===== src/rtl/debounce_sync.sv =====
// debounce_sync: two-flop synchroniser plus stability filter; in clk, rst_n, raw_in; out sig_clean (debounced level), busy (change being qualified)
module debounce_sync #(
   parameter int   CNT_WIDTH       = 16,
   parameter int   DEBOUNCE_CYCLES = 50000,
   parameter logic RESET_VALUE     = 1'b0
) (
   input  logic clk,
   input  logic rst_n,
   input  logic raw_in,
   output logic sig_clean,
   output logic busy
);
   localparam logic [CNT_WIDTH-1:0] LAST = CNT_WIDTH'(DEBOUNCE_CYCLES - 1);
   logic                 sync1;
   logic                 sync2;
   logic [CNT_WIDTH-1:0] cnt;
   assign busy = sync2 != sig_clean;
   always_ff @(posedge clk or negedge rst_n)
      if (!rst_n) begin
         sync1     <= RESET_VALUE;
         sync2     <= RESET_VALUE;
         sig_clean <= RESET_VALUE;
         cnt       <= '0;
      end else begin
         sync1     <= raw_in;
         sync2     <= sync1;
         sig_clean <= (busy && cnt == LAST) ? sync2 : sig_clean;
         cnt       <= (busy && cnt != LAST) ? cnt + 1'b1 : '0;
      end
endmodule


===== config.mk =====
export PLATFORM = ihp-sg13g2
export DESIGN_NAME = debounce_sync
export DESIGN_NICKNAME = d
export VERILOG_FILES = /design/src/rtl/debounce_sync.sv
export SDC_FILE = /design/constraint.sdc
export NUM_CORES = 1
export LEC_CHECK = 0
export BUFFER_PORTS_ARGS = -buffer_cell sg13g2_buf_2
export CAP_MARGIN = 20
export CORE_AREA = 24 24 87 90
export DETAILED_ROUTE_END_ITERATION = 16
export DIE_AREA = 0 0 111 114
export MAX_ROUTING_LAYER = Metal4
export PLACE_DENSITY_LB_ADDON = 0.15
export SLEW_MARGIN = 20
export SYNTH_ARGS = -nofsm -noshare
export SYNTH_HDL_FRONTEND = slang
export SYNTH_SLANG_ARGS = --single-unit
export TNS_END_PERCENT = 5

===== constraint.sdc =====
create_clock -name clk -period 1.7 [get_ports clk]
set_clock_uncertainty 0.15 [all_clocks]
set_input_delay 0.085 -clock clk [delete_from_list [all_inputs] [get_ports clk]]
set_output_delay 0.085 -clock clk [all_outputs]
set_load 0.01 [all_outputs]

===== ihp-sg13g2_excerpts/config.mk =====
# Excerpt of ihp-sg13g2/config.mk
# The design's config.mk overrides what is set with ?=.
export DONT_USE_CELLS += \
sg13g2_lgcp_1 \
sg13g2_sighold \
sg13g2_slgcp_1 \
sg13g2_dfrbp_2
export IO_PLACER_V ?= Metal2
export IO_PLACER_H ?= Metal3
export CORE_MARGIN ?= 17.5
export PLACE_DENSITY ?= 0.65
export MIN_ROUTING_LAYER    ?= Metal2
export MAX_ROUTING_LAYER    ?= Metal5

===== ihp-sg13g2_excerpts/tech.lef =====
# Excerpt of ihp-sg13g2/lef/sg13g2_tech.lef
LAYER Metal2
  TYPE ROUTING ;
  DIRECTION VERTICAL ;
  PITCH 0.48 ;
  WIDTH 0.20 ;
END Metal2
LAYER Metal3
  TYPE ROUTING ;
  DIRECTION HORIZONTAL ;
  PITCH 0.42 ;
  WIDTH 0.20 ;
END Metal3
LAYER Metal4
  TYPE ROUTING ;
  DIRECTION VERTICAL ;
  PITCH 0.48 ;
  WIDTH 0.20 ;
END Metal4
LAYER Metal5
  TYPE ROUTING ;
  DIRECTION HORIZONTAL ;
  PITCH 0.42 ;
  WIDTH 0.20 ;
END Metal5
# Excerpt of ihp-sg13g2/lef/sg13g2_stdcell.lef
SITE CoreSite
  CLASS CORE ;
  SIZE 0.48 BY 3.78 ;
END CoreSite

===== ihp-sg13g2_excerpts/setRC.tcl =====
# Excerpt of ihp-sg13g2/setRC.tcl
# Resistance in kohm and capacitance in pF, per um of wire. Final timing uses extracted values instead.
set_layer_rc -layer Metal2 -resistance 2.53519E-03 -capacitance 1.69121E-04
set_layer_rc -layer Metal3 -resistance 1.54329E-03 -capacitance 1.82832E-04
set_layer_rc -layer Metal4 -resistance 6.31424E-04 -capacitance 1.66454E-04
set_layer_rc -layer Metal5 -resistance 6.84051E-04 -capacitance 8.57431E-05
set_wire_rc -signal -resistance 2.07259E-03 -capacitance 1.73072E-04
set_wire_rc -clock -resistance 2.48603E-03 -capacitance 1.44812E-04

===== ihp-sg13g2_excerpts/cells.lib =====
/* An excerpt, not the whole library; the values are those that the flow read. It holds, for a
   selection of cell families, the type with the most total area after synthesis of run 1. Some
   cells of the worst setup path after synthesis of run 1 are included. Delay tables are given for
   some arcs of that path, cut to the rows and columns near its slews and loads. Other cells,
   attributes and tables are omitted. */
/* ihp-sg13g2/lib/sg13g2_stdcell_typ_1p20V_25C.lib */
library (sg13g2_stdcell_typ_1p20V_25C) {
  delay_model : table_lookup;
  capacitive_load_unit (1,pf);
  leakage_power_unit : "1pW";
  time_unit : "1ns";
  voltage_unit : "1V";
  input_threshold_pct_fall : 50;
  input_threshold_pct_rise : 50;
  nom_temperature : 25;
  nom_voltage : 1.2;
  output_threshold_pct_fall : 50;
  output_threshold_pct_rise : 50;
  slew_lower_threshold_pct_fall : 20;
  slew_lower_threshold_pct_rise : 20;
  slew_upper_threshold_pct_fall : 80;
  slew_upper_threshold_pct_rise : 80;
  operating_conditions (sg13g2_stdcell_typ_1p20V_25C) {
    process : 1;
    temperature : 25;
    voltage : 1.2;
  }
  lu_table_template (TIMING_DELAY_7x7ds1) {
    variable_1 : input_net_transition;
    variable_2 : total_output_net_capacitance;
  }
  cell (sg13g2_buf_8) {
    area : 23.5872;
    pin (X) {
      direction : "output";
      function : "A";
      max_capacitance : 2.4;
      timing () {
        related_pin : "A";
        timing_sense : positive_unate;
        timing_type : combinational;
        cell_rise (TIMING_DELAY_7x7ds1) {
          index_1 ("0.0966, 0.174");
          index_2 ("0.001, 0.1872");
          values ( \
            "0.0936785, 0.167695", \
            "0.118276, 0.194256" \
          );
        }
      }
    }
    pin (A) {
      direction : "input";
      capacitance : 0.00856578;
      rise_capacitance : 0.00870885;
      fall_capacitance : 0.00842272;
    }
  }
  cell (sg13g2_dfrbpq_1) {
    area : 48.9888;
    cell_leakage_power : 510.516;
    pin (Q) {
      direction : "output";
      function : "IQ";
      max_capacitance : 0.3;
      timing () {
        related_pin : "CLK";
        timing_sense : non_unate;
        timing_type : rising_edge;
        cell_rise (TIMING_DELAY_7x7ds1) {
          index_1 ("0.0186, 0.0966, 0.174");
          index_2 ("0.001, 0.0234");
          values ( \
            "0.156312, 0.221556", \
            "0.193883, 0.259702", \
            "0.219552, 0.28525" \
          );
        }
      }
    }
    pin (CLK) {
      direction : "input";
      capacitance : 0.00276968;
      rise_capacitance : 0.00296935;
      fall_capacitance : 0.00253673;
    }
    pin (D) {
      direction : "input";
      capacitance : 0.00141962;
      rise_capacitance : 0.00140953;
      fall_capacitance : 0.00142972;
    }
    pin (RESET_B) {
      direction : "input";
      capacitance : 0.00508666;
      rise_capacitance : 0.00509659;
      fall_capacitance : 0.00507838;
    }
    ff (IQ,IQN) {
      clear : "RESET_B'";
      clocked_on : "CLK";
      next_state : "D";
    }
  }
  cell (sg13g2_inv_1) {
    area : 5.4432;
    cell_leakage_power : 63.0032;
    pin (Y) {
      direction : "output";
      function : "!(A)";
      max_capacitance : 0.3;
    }
    pin (A) {
      direction : "input";
      capacitance : 0.00286745;
      rise_capacitance : 0.0029192;
      fall_capacitance : 0.00281571;
    }
  }
  cell (sg13g2_nand4_1) {
    area : 10.8864;
    cell_leakage_power : 91.5718;
    pin (Y) {
      direction : "output";
      function : "!(A*B*C*D)";
      max_capacitance : 0.3;
    }
    pin (A) {
      direction : "input";
      capacitance : 0.00287103;
      rise_capacitance : 0.00290247;
      fall_capacitance : 0.00283958;
    }
    pin (B) {
      direction : "input";
      capacitance : 0.00301034;
      rise_capacitance : 0.00310698;
      fall_capacitance : 0.00291369;
    }
    pin (C) {
      direction : "input";
      capacitance : 0.00302907;
      rise_capacitance : 0.00313842;
      fall_capacitance : 0.00291972;
    }
    pin (D) {
      direction : "input";
      capacitance : 0.00299934;
      rise_capacitance : 0.00312127;
      fall_capacitance : 0.00287742;
    }
  }
  cell (sg13g2_nor2_2) {
    area : 10.8864;
    cell_leakage_power : 165.861;
    pin (Y) {
      direction : "output";
      function : "!(A+B)";
      max_capacitance : 0.3;
      timing () {
        related_pin : "A";
        timing_sense : negative_unate;
        timing_type : combinational;
        cell_fall (TIMING_DELAY_7x7ds1) {
          index_1 ("0.0186, 0.0966");
          index_2 ("0.001, 0.0234, 0.039");
          values ( \
            "0.0236448, 0.0508169, 0.0683908", \
            "0.0488899, 0.091966, 0.11369" \
          );
        }
      }
    }
    pin (A) {
      direction : "input";
      capacitance : 0.00580332;
      rise_capacitance : 0.0057576;
      fall_capacitance : 0.00584904;
    }
    pin (B) {
      direction : "input";
      capacitance : 0.00560432;
      rise_capacitance : 0.00575112;
      fall_capacitance : 0.00545751;
    }
  }
  cell (sg13g2_or4_1) {
    area : 14.5152;
    pin (X) {
      direction : "output";
      function : "(A+B+C+D)";
      max_capacitance : 0.3;
      timing () {
        related_pin : "C";
        timing_sense : positive_unate;
        timing_type : combinational;
        cell_fall (TIMING_DELAY_7x7ds1) {
          index_1 ("0.0966, 0.174");
          index_2 ("0.001, 0.0234, 0.039");
          values ( \
            "0.191865, 0.279143, 0.320768", \
            "0.213231, 0.301363, 0.343039" \
          );
        }
      }
    }
    pin (A) {
      direction : "input";
      capacitance : 0.00258785;
      rise_capacitance : 0.00260102;
      fall_capacitance : 0.00257468;
    }
    pin (B) {
      direction : "input";
      capacitance : 0.00249715;
      rise_capacitance : 0.00253225;
      fall_capacitance : 0.00246206;
    }
    pin (C) {
      direction : "input";
      capacitance : 0.00246439;
      rise_capacitance : 0.00251537;
      fall_capacitance : 0.00241342;
    }
    pin (D) {
      direction : "input";
      capacitance : 0.00238229;
      rise_capacitance : 0.00248657;
      fall_capacitance : 0.00227801;
    }
  }
  cell (sg13g2_xnor2_1) {
    area : 14.5152;
    cell_leakage_power : 194.767;
    pin (Y) {
      direction : "output";
      function : "!(A^B)";
      max_capacitance : 0.3;
    }
    pin (A) {
      direction : "input";
      capacitance : 0.00562179;
      rise_capacitance : 0.00565498;
      fall_capacitance : 0.0055886;
    }
    pin (B) {
      direction : "input";
      capacitance : 0.00508831;
      rise_capacitance : 0.00510961;
      fall_capacitance : 0.00506701;
    }
  }
}

== The excerpt's cells in the synthesized netlist of run 1 ==
Cells by type
  dfrbpq_1: count 19, area 930.8 um2
  xnor2_1: count 14, area 203.2 um2
  nor2_2: count 10, area 108.9 um2
  nand4_1: count 5, area 54.4 um2
  inv_1: count 5, area 27.2 um2
  buf_8: count 1, area 23.6 um2
  or4_1: count 1, area 14.5 um2
  other types (11): count 33, area 299.4 um2
  all cells: count 88, area 1662.0 um2

== Cell delays on the worst setup path before layout of run 1 ==
OpenSTA, ideal clock, no wires.
Launch
  path kind: reg2reg
  launch clock arrival: 0.0000 ns
Arc by arc
  dfrbpq_1: pins CLK to Q, edge in and out rise to rise, slew at the input 0.0000 ns, load capacitance 0.0174 pF, cell delay 0.1951 ns
  nand4_1: pins D to Y, edge in and out rise to fall, slew at the input 0.0802 ns, load capacitance 0.0110 pF, cell delay 0.1842 ns
  or4_1: pins C to X, edge in and out fall to fall, slew at the input 0.1577 ns, load capacitance 0.0060 pF, cell delay 0.2284 ns
  o21ai_1: pins A2 to Y, edge in and out fall to rise, slew at the input 0.0528 ns, load capacitance 0.0117 pF, cell delay 0.1482 ns
  buf_8: pins A to X, edge in and out rise to rise, slew at the input 0.1547 ns, load capacitance 0.0576 pF, cell delay 0.1351 ns
  nor2_2: pins A to Y, edge in and out rise to fall, slew at the input 0.0470 ns, load capacitance 0.0014 pF, cell delay 0.0335 ns
End of the path
  arrival time: 0.9245 ns
  data required time: 1.4304 ns
  path slack: 0.5059 ns

==> impl_metrics.yaml, run 1 <==
placement:
  hpwl_um: 1580
  io_buffers: 4
  placed_cells: 96
  dp_slack_ns: 0.363
  place.gp.congestion: 0.574
die:
  rows: 16
  die_h_um: 114
  num_io_pins: 5
  nWellTaps: 0
  die_area_mm2: 0.0127
  placeableCoreArea_mm2: 0.00380
  initial_core_util_pct: 43.7
  die_width_um: 111
cells_and_area:
  stdcell_count: 104
  nets: 108
  drive_above_1_share_pct: 18.3
  diodes: 0
  n_fill_cell: 227
  area_growth_pct: 7.86
global_route:
  overflow: 0
  grt_pass1_vias: 649
  grt_max_degree: 9
  track_usage_pct: 3.76
  antenna_found_initial: 0
  grt_pass1_wl_um: 3620
route:
  wl_metal3_um: 1000
  remaining_drc_errors: 0
  via_per_inst: 6.01
  wirelength_um: 2120
  vias: 625
  wl_metal4_um: 31
  wire_per_inst_um: 20.4
  drtIter0Drc: 60
  drt-pass1-iter-count: 4
  drtAntennaViolNets: 0
  wl_metal2_um: 1090
sta:
  maxSlewViolCount: 0
  rsz0062_at_grt: "no"
  layout_setup_ws_ns: 0.366
  relSlewSlack_pct: 90.1
  fin_crit_sh_pct: 78.4
  fmax_mhz: 750
  hold_viol: 0
  min_period_ns: 1.33
  tns_ns: 0
  drv_fanout: 0
  finalSetupViolations: 0
  worst_pin_slew_ns: 0.249
clocking:
  postCtsSetupBuffers: 0
  max-clock-path-buffers: 2
  cts_tree: "built"
  htree_levels: 2
  clkTransAtPathRegs_ns: 0.06
  cts_root_buffer: "buf_2"
  cts_resized: 0
  ctsHoldBuffers: 2
  worst_skew_pair.late_latency_ns: 0.19
  cts_sinks: 19
  cts_made_buffers: 5
yosys:
  yosysWarnings: 1
  synthSimpleGateAreaFrac_pct: 24.8
  synth_cell_types: 18
  syn_avg_cell_area_um2: 18.9
  yosysMostFrequentCell: "dfrbpq_1"
  ys.flop_type: "dfrbpq_1"
  syn-num-nets: 91
  synth_mux_area_share_pct: 1.09
  synth.top_cells.by_count: "19 x dfrbpq_1, 14 x xnor2_1, 12 x nor2_1"
  synth_compound_gate_area_share_pct: 0.546
  synthXorXnorAreaFrac_pct: 14.0
  synth_area_mm2: 0.00166
  synth_comb_area_leader: "simple AND/OR/NAND/NOR gates"
  synth_area_leader_cell: "dfrbpq_1"
  synth_area_leaders: "dfrbpq_1 56%, xnor2_1 12%, nor2_2 6.6%"
  synthCells: 88
  yosysTopAreaCellShare_pct: 56.0
  ys_seq_area_share_pct: 56.0
  ys_ff_latch: 19
power_and_ir_drop:
  max-vdd-ir-drop_mv: 1.90
  leakagePower_nw: 131
  p_total_mw: 0.791
  power.density_mw_per_mm2: 441
setup_path:
  crit_fanout: 7
  end_kind: "register"
  critPathKind: "register to register"
  worstPathCellList: "nand4_1, buf_1, buf_1, nor4_1, xnor2_1, nor2_2"
  critPathLaunchType: "register"
  crit_required_ns: 1.63
  critPathSlowestCell: "dfrbpq_1"
  crit_arrival_ns: 1.27
  crit_path_max_incr_delay_ns: 0.23
  path_common_cell: "buf_1"
min_path:
  hp-class: "register to register"
run_status:
  outcome: "finished clean"
flow_run:
  max-cap-violations: 0
==> through the flow <==
stage | cell area [µm²] | utilization, % | hold WS (ns)
after floorplan | 1660 | - | -0.0328
after global placement | 1710 | 44.9 | 0.0262
after detailed placement | 1710 | 44.9 | 0.0266
after CTS | 1790 | 47.1 | 0.0521
after global routing | 1790 | 47.1 | 0.0560
final | 1790 | 47.1 | 0.0509
==> cell families after synthesis <==
logic type / after synthesis
simple gates: 44
flops: 19
xor+xnor: 16
buf+inv: 7
compound gates: 1
mux: 1
==> routing by layer <==
layer   global-route usage [%]  share of wire (%)  up-vias
Metal1                       -                  -      337
Metal2                    6.48                 51      280
Metal3                    4.52                 47        8
Metal4                       0                1.5        0
Metal5                       -                  0        -
==> state kept, by name, indices dropped and copies added, names as in the netlist <==
register and count:
sync1 1, sig_clean 1, sync2 1, cnt 16
==> report_power, final <==
group | switching (mW) | internal (mW)
Sequential | 0.00415 | 0.607
Combinational | 0.0132 | 0.00918
Clock | 0.0967 | 0.0603
Total | 0.114 | 0.677
==> layout make-up <==
type | instances | area, µm² | area share, %
sequential | 19 | 931 | 51.9
multi-input combinational | 62 | 671 | 37.4
timing repair buffer | 12 | 112 | 6.28
clock buffer | 5 | 45.4 | 2.53
inverter | 5 | 27.2 | 1.52
clock inverter | 1 | 5.44 | 0.304
==> placed cells by master, fill, tap and decap left out <==
cell type / n
dlygate4sd3_1: 2
o21ai_1: 1
xnor2_1: 14
nor2_2: 10
buf_1: 6
mux2_1: 1
nor3_1: 4
nand2_1: 3
nand3_1: 3
and2_1: 1
dfrbpq_1: 19
nand4_1: 5
inv_1: 6
xor2_1: 2
buf_2: 9
nor2b_1: 1
nor4_1: 4
or4_1: 1
nor2_1: 12
==> critical path: cells and delay by family (launching register included) <==
| kind | cells | cell delay (ns) |
|---|---|---|
| simple gates | 3 | 0.41 |
| xor+xnor | 1 | 0.14 |
| flops | 1 | 0.23 |
| buf+inv | 2 | 0.29 |
==> path summary, 6_finish.rpt <==
| check | from | to | slack, ns | depth (start not counted) |
|---|---|---|---|---|
| max | cnt[0]$_DFF_PN0_ | cnt[11]$_DFF_PN0_ | 0.37 | 6 |
| min | sync1$_DFF_PN0_ | sync2$_DFF_PN0_ | 0.05 | 0 |
| max reg2reg | cnt[0]$_DFF_PN0_ | cnt[11]$_DFF_PN0_ | 0.37 | 6 |
| min reg2reg | sync1$_DFF_PN0_ | sync2$_DFF_PN0_ | 0.05 | 0 |
| max in group asynchronous | rst_n | cnt[9]$_DFF_PN0_ | 0.80 | 3 |
| min in group asynchronous | rst_n | cnt[4]$_DFF_PN0_ | 0.31 | 2 |
No activity file was read; power rests on OpenSTA's default activity.
==> inputs of run 2 (changes only) <==
--- a/config.mk
+++ b/config.mk
@@ -5,6 +5,7 @@
 export SDC_FILE = /design/constraint.sdc
 export NUM_CORES = 1
 export LEC_CHECK = 0
+export ABC_AREA = 1
 export BUFFER_PORTS_ARGS = -buffer_cell sg13g2_buf_2
 export CAP_MARGIN = 20
 export CORE_AREA = 24 24 87 90
==> constraint.sdc (replaced) <==
create_clock -name clk -period 1.18 [get_ports clk]
set_clock_uncertainty 0.15 [all_clocks]
set_input_delay 0.059 -clock clk [delete_from_list [all_inputs] [get_ports clk]]
set_output_delay 0.059 -clock clk [all_outputs]
set_load 0.01 [all_outputs]
==> run 2 against run 1 <==
Compared with the run above:
- sequential share of layout area decreased by 1.9 points
- worst setup slack got worse by 0.52 ns
- power increased by 45%
- the run now ends with negative setup slack unresolved
- design area increased by 4.6%
- highest routed layer unchanged
- hold slack got worse by 0.00096 ns
- synthesized area decreased by 8.2%
- wire length increased by 2.6%
==> impl_metrics.yaml, run 2 <==
run_status:
  outcome: "finished with violations"
  violations: "negative setup slack"
sta:
  fin_crit_sh_pct: 113
  maxSlewViolCount: 0
  min_period_ns: 1.33
  rsz0062_at_grt: "yes"
  hold_viol: 0
  tns_ns: -0.509
  fmax_mhz: 750
  holdWs_ns: 0.0499
  relSlewSlack_pct: 90.8
  worst_pin_slew_ns: 0.232
  drv_fanout: 0
  layout_setup_ws_ns: -0.154
  finalSetupViolations: 5
route:
  drtAntennaViolNets: 0
  vias: 655
  wl_metal3_um: 917
  wl_metal4_um: 17
  wire_per_inst_um: 17.5
  wl_metal2_um: 1240
  wirelength_um: 2180
  via_per_inst: 5.28
  remaining_drc_errors: 0
  drt-pass1-iter-count: 6
  drtIter0Drc: 24
yosys:
  synth_mux_area_share_pct: 1.19
  yosysTopAreaCellShare_pct: 61.0
  synth_compound_gate_area_share_pct: 1.19
  synthCells: 88
  ys_seq_area_share_pct: 61.0
  synth_comb_area_leader: "simple AND/OR/NAND/NOR gates"
  ys_ff_latch: 19
  syn-num-nets: 91
  synthSimpleGateAreaFrac_pct: 30.9
  synth_area_leaders: "dfrbpq_1 61%, nor2_1 8.6%, nor3_1 7.1%"
  synth.top_cells.by_count: "19 x dfrbpq_1, 18 x nor2_1, 12 x inv_1, 12 x nor3_1, 6 x nand2_1"
  syn_avg_cell_area_um2: 17.3
  synth_cell_types: 19
  synth_area_mm2: 0.00153
  synth_area_leader_cell: "dfrbpq_1"
  yosysMostFrequentCell: "dfrbpq_1"
  synthXorXnorAreaFrac_pct: 0.951
  yosysWarnings: 1
  ys.flop_type: "dfrbpq_1"
min_path:
  min_from: "sync1$_DFF_PN0_"
  whs_path_depth: 0
  hold_end: "sync2$_DFF_PN0_"
  hp-class: "register to register"
die:
  rows: 16
  die_h_um: 114
  num_io_pins: 5
  die_area_mm2: 0.0127
  initial_core_util_pct: 40.1
  placeableCoreArea_mm2: 0.00380
  die_width_um: 111
  nWellTaps: 0
setup_path:
  timing.rr.end: "cnt[15]$_DFF_PN0_"
  r2r_start: "cnt[0]$_DFF_PN0_"
  crit_arrival_ns: 1.26
  crit_required_ns: 1.10
  critPathKind: "register to register"
  reg2reg_depth: 9
  ff2ff_setup_slack_ns: -0.15
  crit_fanout: 4
  critPathLaunchType: "register"
  end_kind: "register"
cells_and_area:
  stdcell_count: 124
  largest_reg_flops: 16
  postLayoutCoreUtil_pct: 49.3
  final_common_cell: "buf_1"
  drive_above_1_share_pct: 24.2
  diodes: 0
  n_fill_cell: 229
  layout_common_cells: "21 x buf_1, 16 x nor2_1, 15 x dfrbpq_1"
  top_register: "cnt"
  area_growth_pct: 22.8
  design_area_mm2: 0.00187
  nets: 128
global_route:
  busiest_layer: "Metal2"
  grt_pass1_vias: 699
  antenna_found_initial: 0
  overflow: 0
  grt_max_degree: 9
  track_usage_pct: 3.91
  metal4_usage_pct: 0
  grtUsagemetal3_pct: 4.52
  grt_pass1_wl_um: 3740
  grt_use_metal2_pct: 6.98
power_and_ir_drop:
  power.density_mw_per_mm2: 611
  max-vdd-ir-drop_mv: 7.49
  leakagePower_nw: 128
  p_total_mw: 1.14
placement:
  place_area_mm2: 0.00174
  dp_slack_ns: -0.152
  place.gp.congestion: 0.563
  hpwl_um: 1570
  io_buffers: 4
  placed_cells: 116
clocking:
  clkTransAtPathRegs_ns: 0.05
  cts_sinks: 19
  cts_tree: "built"
  cts_made_buffers: 5
  postCtsSetupBuffers: 0
  worst_skew_pair.late_latency_ns: 0.19
  max-clock-path-buffers: 2
  cts_root_buffer: "buf_2"
  htree_levels: 2
flow_run:
  max-cap-violations: 0
## run 2: cell types whose count changed after synthesis, moves of 2 or more
cell / before / now
nor2_2: 10 / 0
nor3_1: 4 / 12
nor2_1: 12 / 18
nand2_2: 0 / 2
inv_1: 5 / 12
nand2_1: 3 / 6
nor3_2: 0 / 3
nand4_1: 5 / 2
xnor2_1: 14 / 0
nor4_1: 4 / 1
## run 2: final cells by class
type                       instances  area [µm²]  area share [%]
clock buffer                       5        45.4            2.42
clock inverter                     1        5.44           0.290
inverter                          12        68.9            3.68
multi-input combinational         56         544            29.0
sequential                        19         938            50.0
timing repair buffer              31         272            14.5
## run 2: critical path, cell delays in order, from the launching register on
cell      delay, ns
dfrbpq_2       0.20
nand2_2        0.06
nor3_2         0.08
nand4_1        0.15
nor3_2         0.11
nand3_1        0.13
nor3_2         0.15
nand2_2        0.08
nand2b_2       0.03
nor2b_2        0.09
## run 2: report_power, final
part           total, mW  switching, mW  internal, mW
Sequential         0.878        0.00311         0.875
Combinational     0.0403         0.0216        0.0187
Clock              0.226          0.139        0.0868
Total               1.14          0.164         0.981
## run 2: cell families after synthesis
group / Yosys count
AOI/OAI and AO/OA: 2
and+or+nand+nor: 52
muxes: 1
xor gates and xnor gates: 1
buffers and inverters: 13
DFF: 19
## run 2: worst max-delay path by stage
stage | slack, ns | to | startpoint | cells past startpoint
after detailed placement | -0.15 | cnt[15]$_DFF_PN0_ | cnt[0]$_DFF_PN0_ | 9
after floorplan | -0.25 | cnt[15]$_DFF_PN0_ | cnt[0]$_DFF_PN0_ | 9
final | -0.15 | cnt[15]$_DFF_PN0_ | cnt[0]$_DFF_PN0_ | 9
after global routing | -0.28 | cnt[15]$_DFF_PN0_ | cnt[0]$_DFF_PN0_ | 9
after global placement | -0.13 | cnt[15]$_DFF_PN0_ | cnt[0]$_DFF_PN0_ | 9
after CTS | -0.18 | cnt[15]$_DFF_PN0_ | cnt[0]$_DFF_PN0_ | 9
## run 2: layer usage
metal   up-vias  share of wire (%)
Metal5        -                  0
Metal2      279                 57
Metal3        5                 42
Metal4        0               0.78
Metal1      371                  -
## run 2: repair_timing
action | CTS | global route
hold endpoints to repair | 4 | 0
resized for setup | 3 | 11
pin swaps | 0 | 1
hold buffers | 2 | 0
setup endpoints to repair | 13 | 16
==> inputs of run 3 (changes only) <==
--- a/config.mk
+++ b/config.mk
@@ -5,14 +5,13 @@
 export SDC_FILE = /design/constraint.sdc
 export NUM_CORES = 1
 export LEC_CHECK = 0
-export ABC_AREA = 1
 export BUFFER_PORTS_ARGS = -buffer_cell sg13g2_buf_2
 export CAP_MARGIN = 20
 export CORE_AREA = 24 24 87 90
 export DETAILED_ROUTE_END_ITERATION = 16
 export DIE_AREA = 0 0 111 114
 export MAX_ROUTING_LAYER = Metal4
-export PLACE_DENSITY_LB_ADDON = 0.15
+export PLACE_DENSITY = 0.74
 export SLEW_MARGIN = 20
 export SYNTH_ARGS = -nofsm -noshare
 export SYNTH_HDL_FRONTEND = slang
==> run 3 against run 2 <==
Compared with the run above:
- the flow now finishes without violations
- wire length rose by 4.9%
- critical path type unchanged
- critical path depth decreased by 4
- clock power decreased by 4%
- core utilization is 1.3 points higher
- non-clock buffer count down 4
- die area stayed put
==> impl_metrics.yaml, run 3 (synthesized netlist as in run 1, its figures left out) <==
placement:
  hpwl_um: 1760
  placed_cells: 111
  io_buffers: 4
  place_area_mm2: 0.00183
  place.gp.congestion: 0.587
route:
  drtIter0Drc: 27
  vias: 661
  wire_per_inst_um: 19.2
  wirelength_um: 2280
  drt-pass1-iter-count: 4
  wl_metal3_um: 952
  drtAntennaViolNets: 0
  via_per_inst: 5.55
  remaining_drc_errors: 0
  wl_metal2_um: 1300
  wl_metal4_um: 31
cells_and_area:
  design_area_mm2: 0.00192
  largest_reg_flops: 16
  top_register: "cnt"
  n_fill_cell: 222
  postLayoutCoreUtil_pct: 50.6
  stdcell_count: 119
  area_growth_pct: 15.7
  nets: 123
  layout_common_cells: "19 x dfrbpq_1, 19 x buf_1, 14 x xnor2_1"
  diodes: 0
  drive_above_1_share_pct: 18.5
clocking:
  max-clock-path-buffers: 2
  worst_skew_pair.late_latency_ns: 0.19
  clkTransAtPathRegs_ns: 0.06
  htree_levels: 2
  cts_sinks: 19
  postCtsSetupBuffers: 0
  cts_root_buffer: "buf_2"
  cts_made_buffers: 5
  cts_tree: "built"
global_route:
  grt_pass1_vias: 661
  track_usage_pct: 4.04
  overflow: 0
  antenna_found_initial: 0
  grt_pass1_wl_um: 3810
  grt_max_degree: 9
flow_run:
  max-cap-violations: 0
setup_path:
  crit_fanout: 8
  end_kind: "register"
  critPathKind: "register to register"
  critPathSlowestCell: "or4_1"
  timing.rr.end: "cnt[9]$_DFF_PN0_"
  worstPathCellList: "nand4_1, or4_1, o21ai_1, buf_8, nor2_2"
  crit_arrival_ns: 1.10
  reg2reg_depth: 5
  crit_required_ns: 1.11
  r2r_start: "cnt[3]$_DFF_PN0_"
  critPathLaunchType: "register"
  ff2ff_setup_slack_ns: 0.01
  crit_path_max_incr_delay_ns: 0.20
sta:
  tns_ns: 0
  hold_viol: 0
  maxSlewViolCount: 0
  fin_crit_sh_pct: 99.0
  drv_fanout: 0
  finalSetupViolations: 0
  relSlewSlack_pct: 90.0
  worst_pin_slew_ns: 0.251
  rsz0062_at_grt: "yes"
  fmax_mhz: 856
  min_period_ns: 1.17
die:
  num_io_pins: 5
  nWellTaps: 0
  rows: 16
  die_area_mm2: 0.0127
  die_h_um: 114
  initial_core_util_pct: 43.7
  die_width_um: 111
  placeableCoreArea_mm2: 0.00380
power_and_ir_drop:
  max-vdd-ir-drop_mv: 2.79
  leakagePower_nw: 124
  power.density_mw_per_mm2: 592
  p_total_mw: 1.14
min_path:
  whs_path_depth: 0
  hold_end: "sync2$_DFF_PN0_"
  hp-class: "register to register"
  min_from: "sync1$_DFF_PN0_"
run_status:
  outcome: "finished clean"
run 3: worst max path at each step:
stage / slack (ns) / start / end
6_report: 0.01 / cnt[3]$_DFF_PN0_ / cnt[9]$_DFF_PN0_
5_1_grt: -0.1 / cnt[1]$_DFF_PN0_ / cnt[6]$_DFF_PN0_
4_1_cts: 0.005 / cnt[1]$_DFF_PN0_ / cnt[6]$_DFF_PN0_
3_5_place_dp: 0.005 / cnt[3]$_DFF_PN0_ / cnt[9]$_DFF_PN0_
3_3_place_gp: 0.03 / cnt[3]$_DFF_PN0_ / cnt[10]$_DFF_PN0_
2_1_floorplan: 0.02 / cnt[1]$_DFF_PN0_ / cnt[11]$_DFF_PN0_
run 3: area by class of cell:
cell class	count	area, µm²	share of cell area (%)
sequential	19	931	48.4
multi-input combinational	62	675	35.1
timing repair buffer	27	240	12.5
clock buffer	5	45.4	2.36
inverter	5	27.2	1.42
clock inverter	1	5.44	0.283
run 3: metal layers:
layer / up-vias / track usage [%] / share of wire, %
Metal3: 8 / 4.29 / 42
Metal4: 0 / 0 / 1.4
Metal1: 367 / - / -
Metal2: 286 / 7.75 / 57
Metal5: - / - / 0
run 3: metrics by stage:
step | setup WS, ns | hold slack (ns)
6_report | 0.0121 | 0.0516
5_1_grt | -0.0958 | 0.0601
4_1_cts | 0.00507 | 0.0537
3_5_place_dp | 0.00523 | 0.00366
3_3_place_gp | 0.0277 | 0.00300
2_1_floorplan | 0.0158 | -0.0588
run 3: timing repair:
| item | 4_1_cts | 5_1_grt |
|---|---|---|
| hold buffers | 2 | 0 |
| endpoints found under the setup margin | 1 | 13 |
| pin swaps | 1 | 4 |
| resized for setup | 1 | 1 |
| endpoints found under the hold margin | 4 | 0 |
run 3: critical path, delay by kind of cell, from the launching register on:
family | cells | cell delay [ns]
compound gates | 1 | 0.18
buf+inv | 1 | 0.15
flops | 1 | 0.19
simple gates | 3 | 0.39
run 3: report_power, final:
| group | switching, mW | internal (mW) | total, mW |
|---|---|---|---|
| Sequential | 0.00304 | 0.876 | 0.879 |
| Clock | 0.130 | 0.0866 | 0.217 |
| Combinational | 0.0245 | 0.0187 | 0.0432 |
| Total | 0.158 | 0.981 | 1.14 |
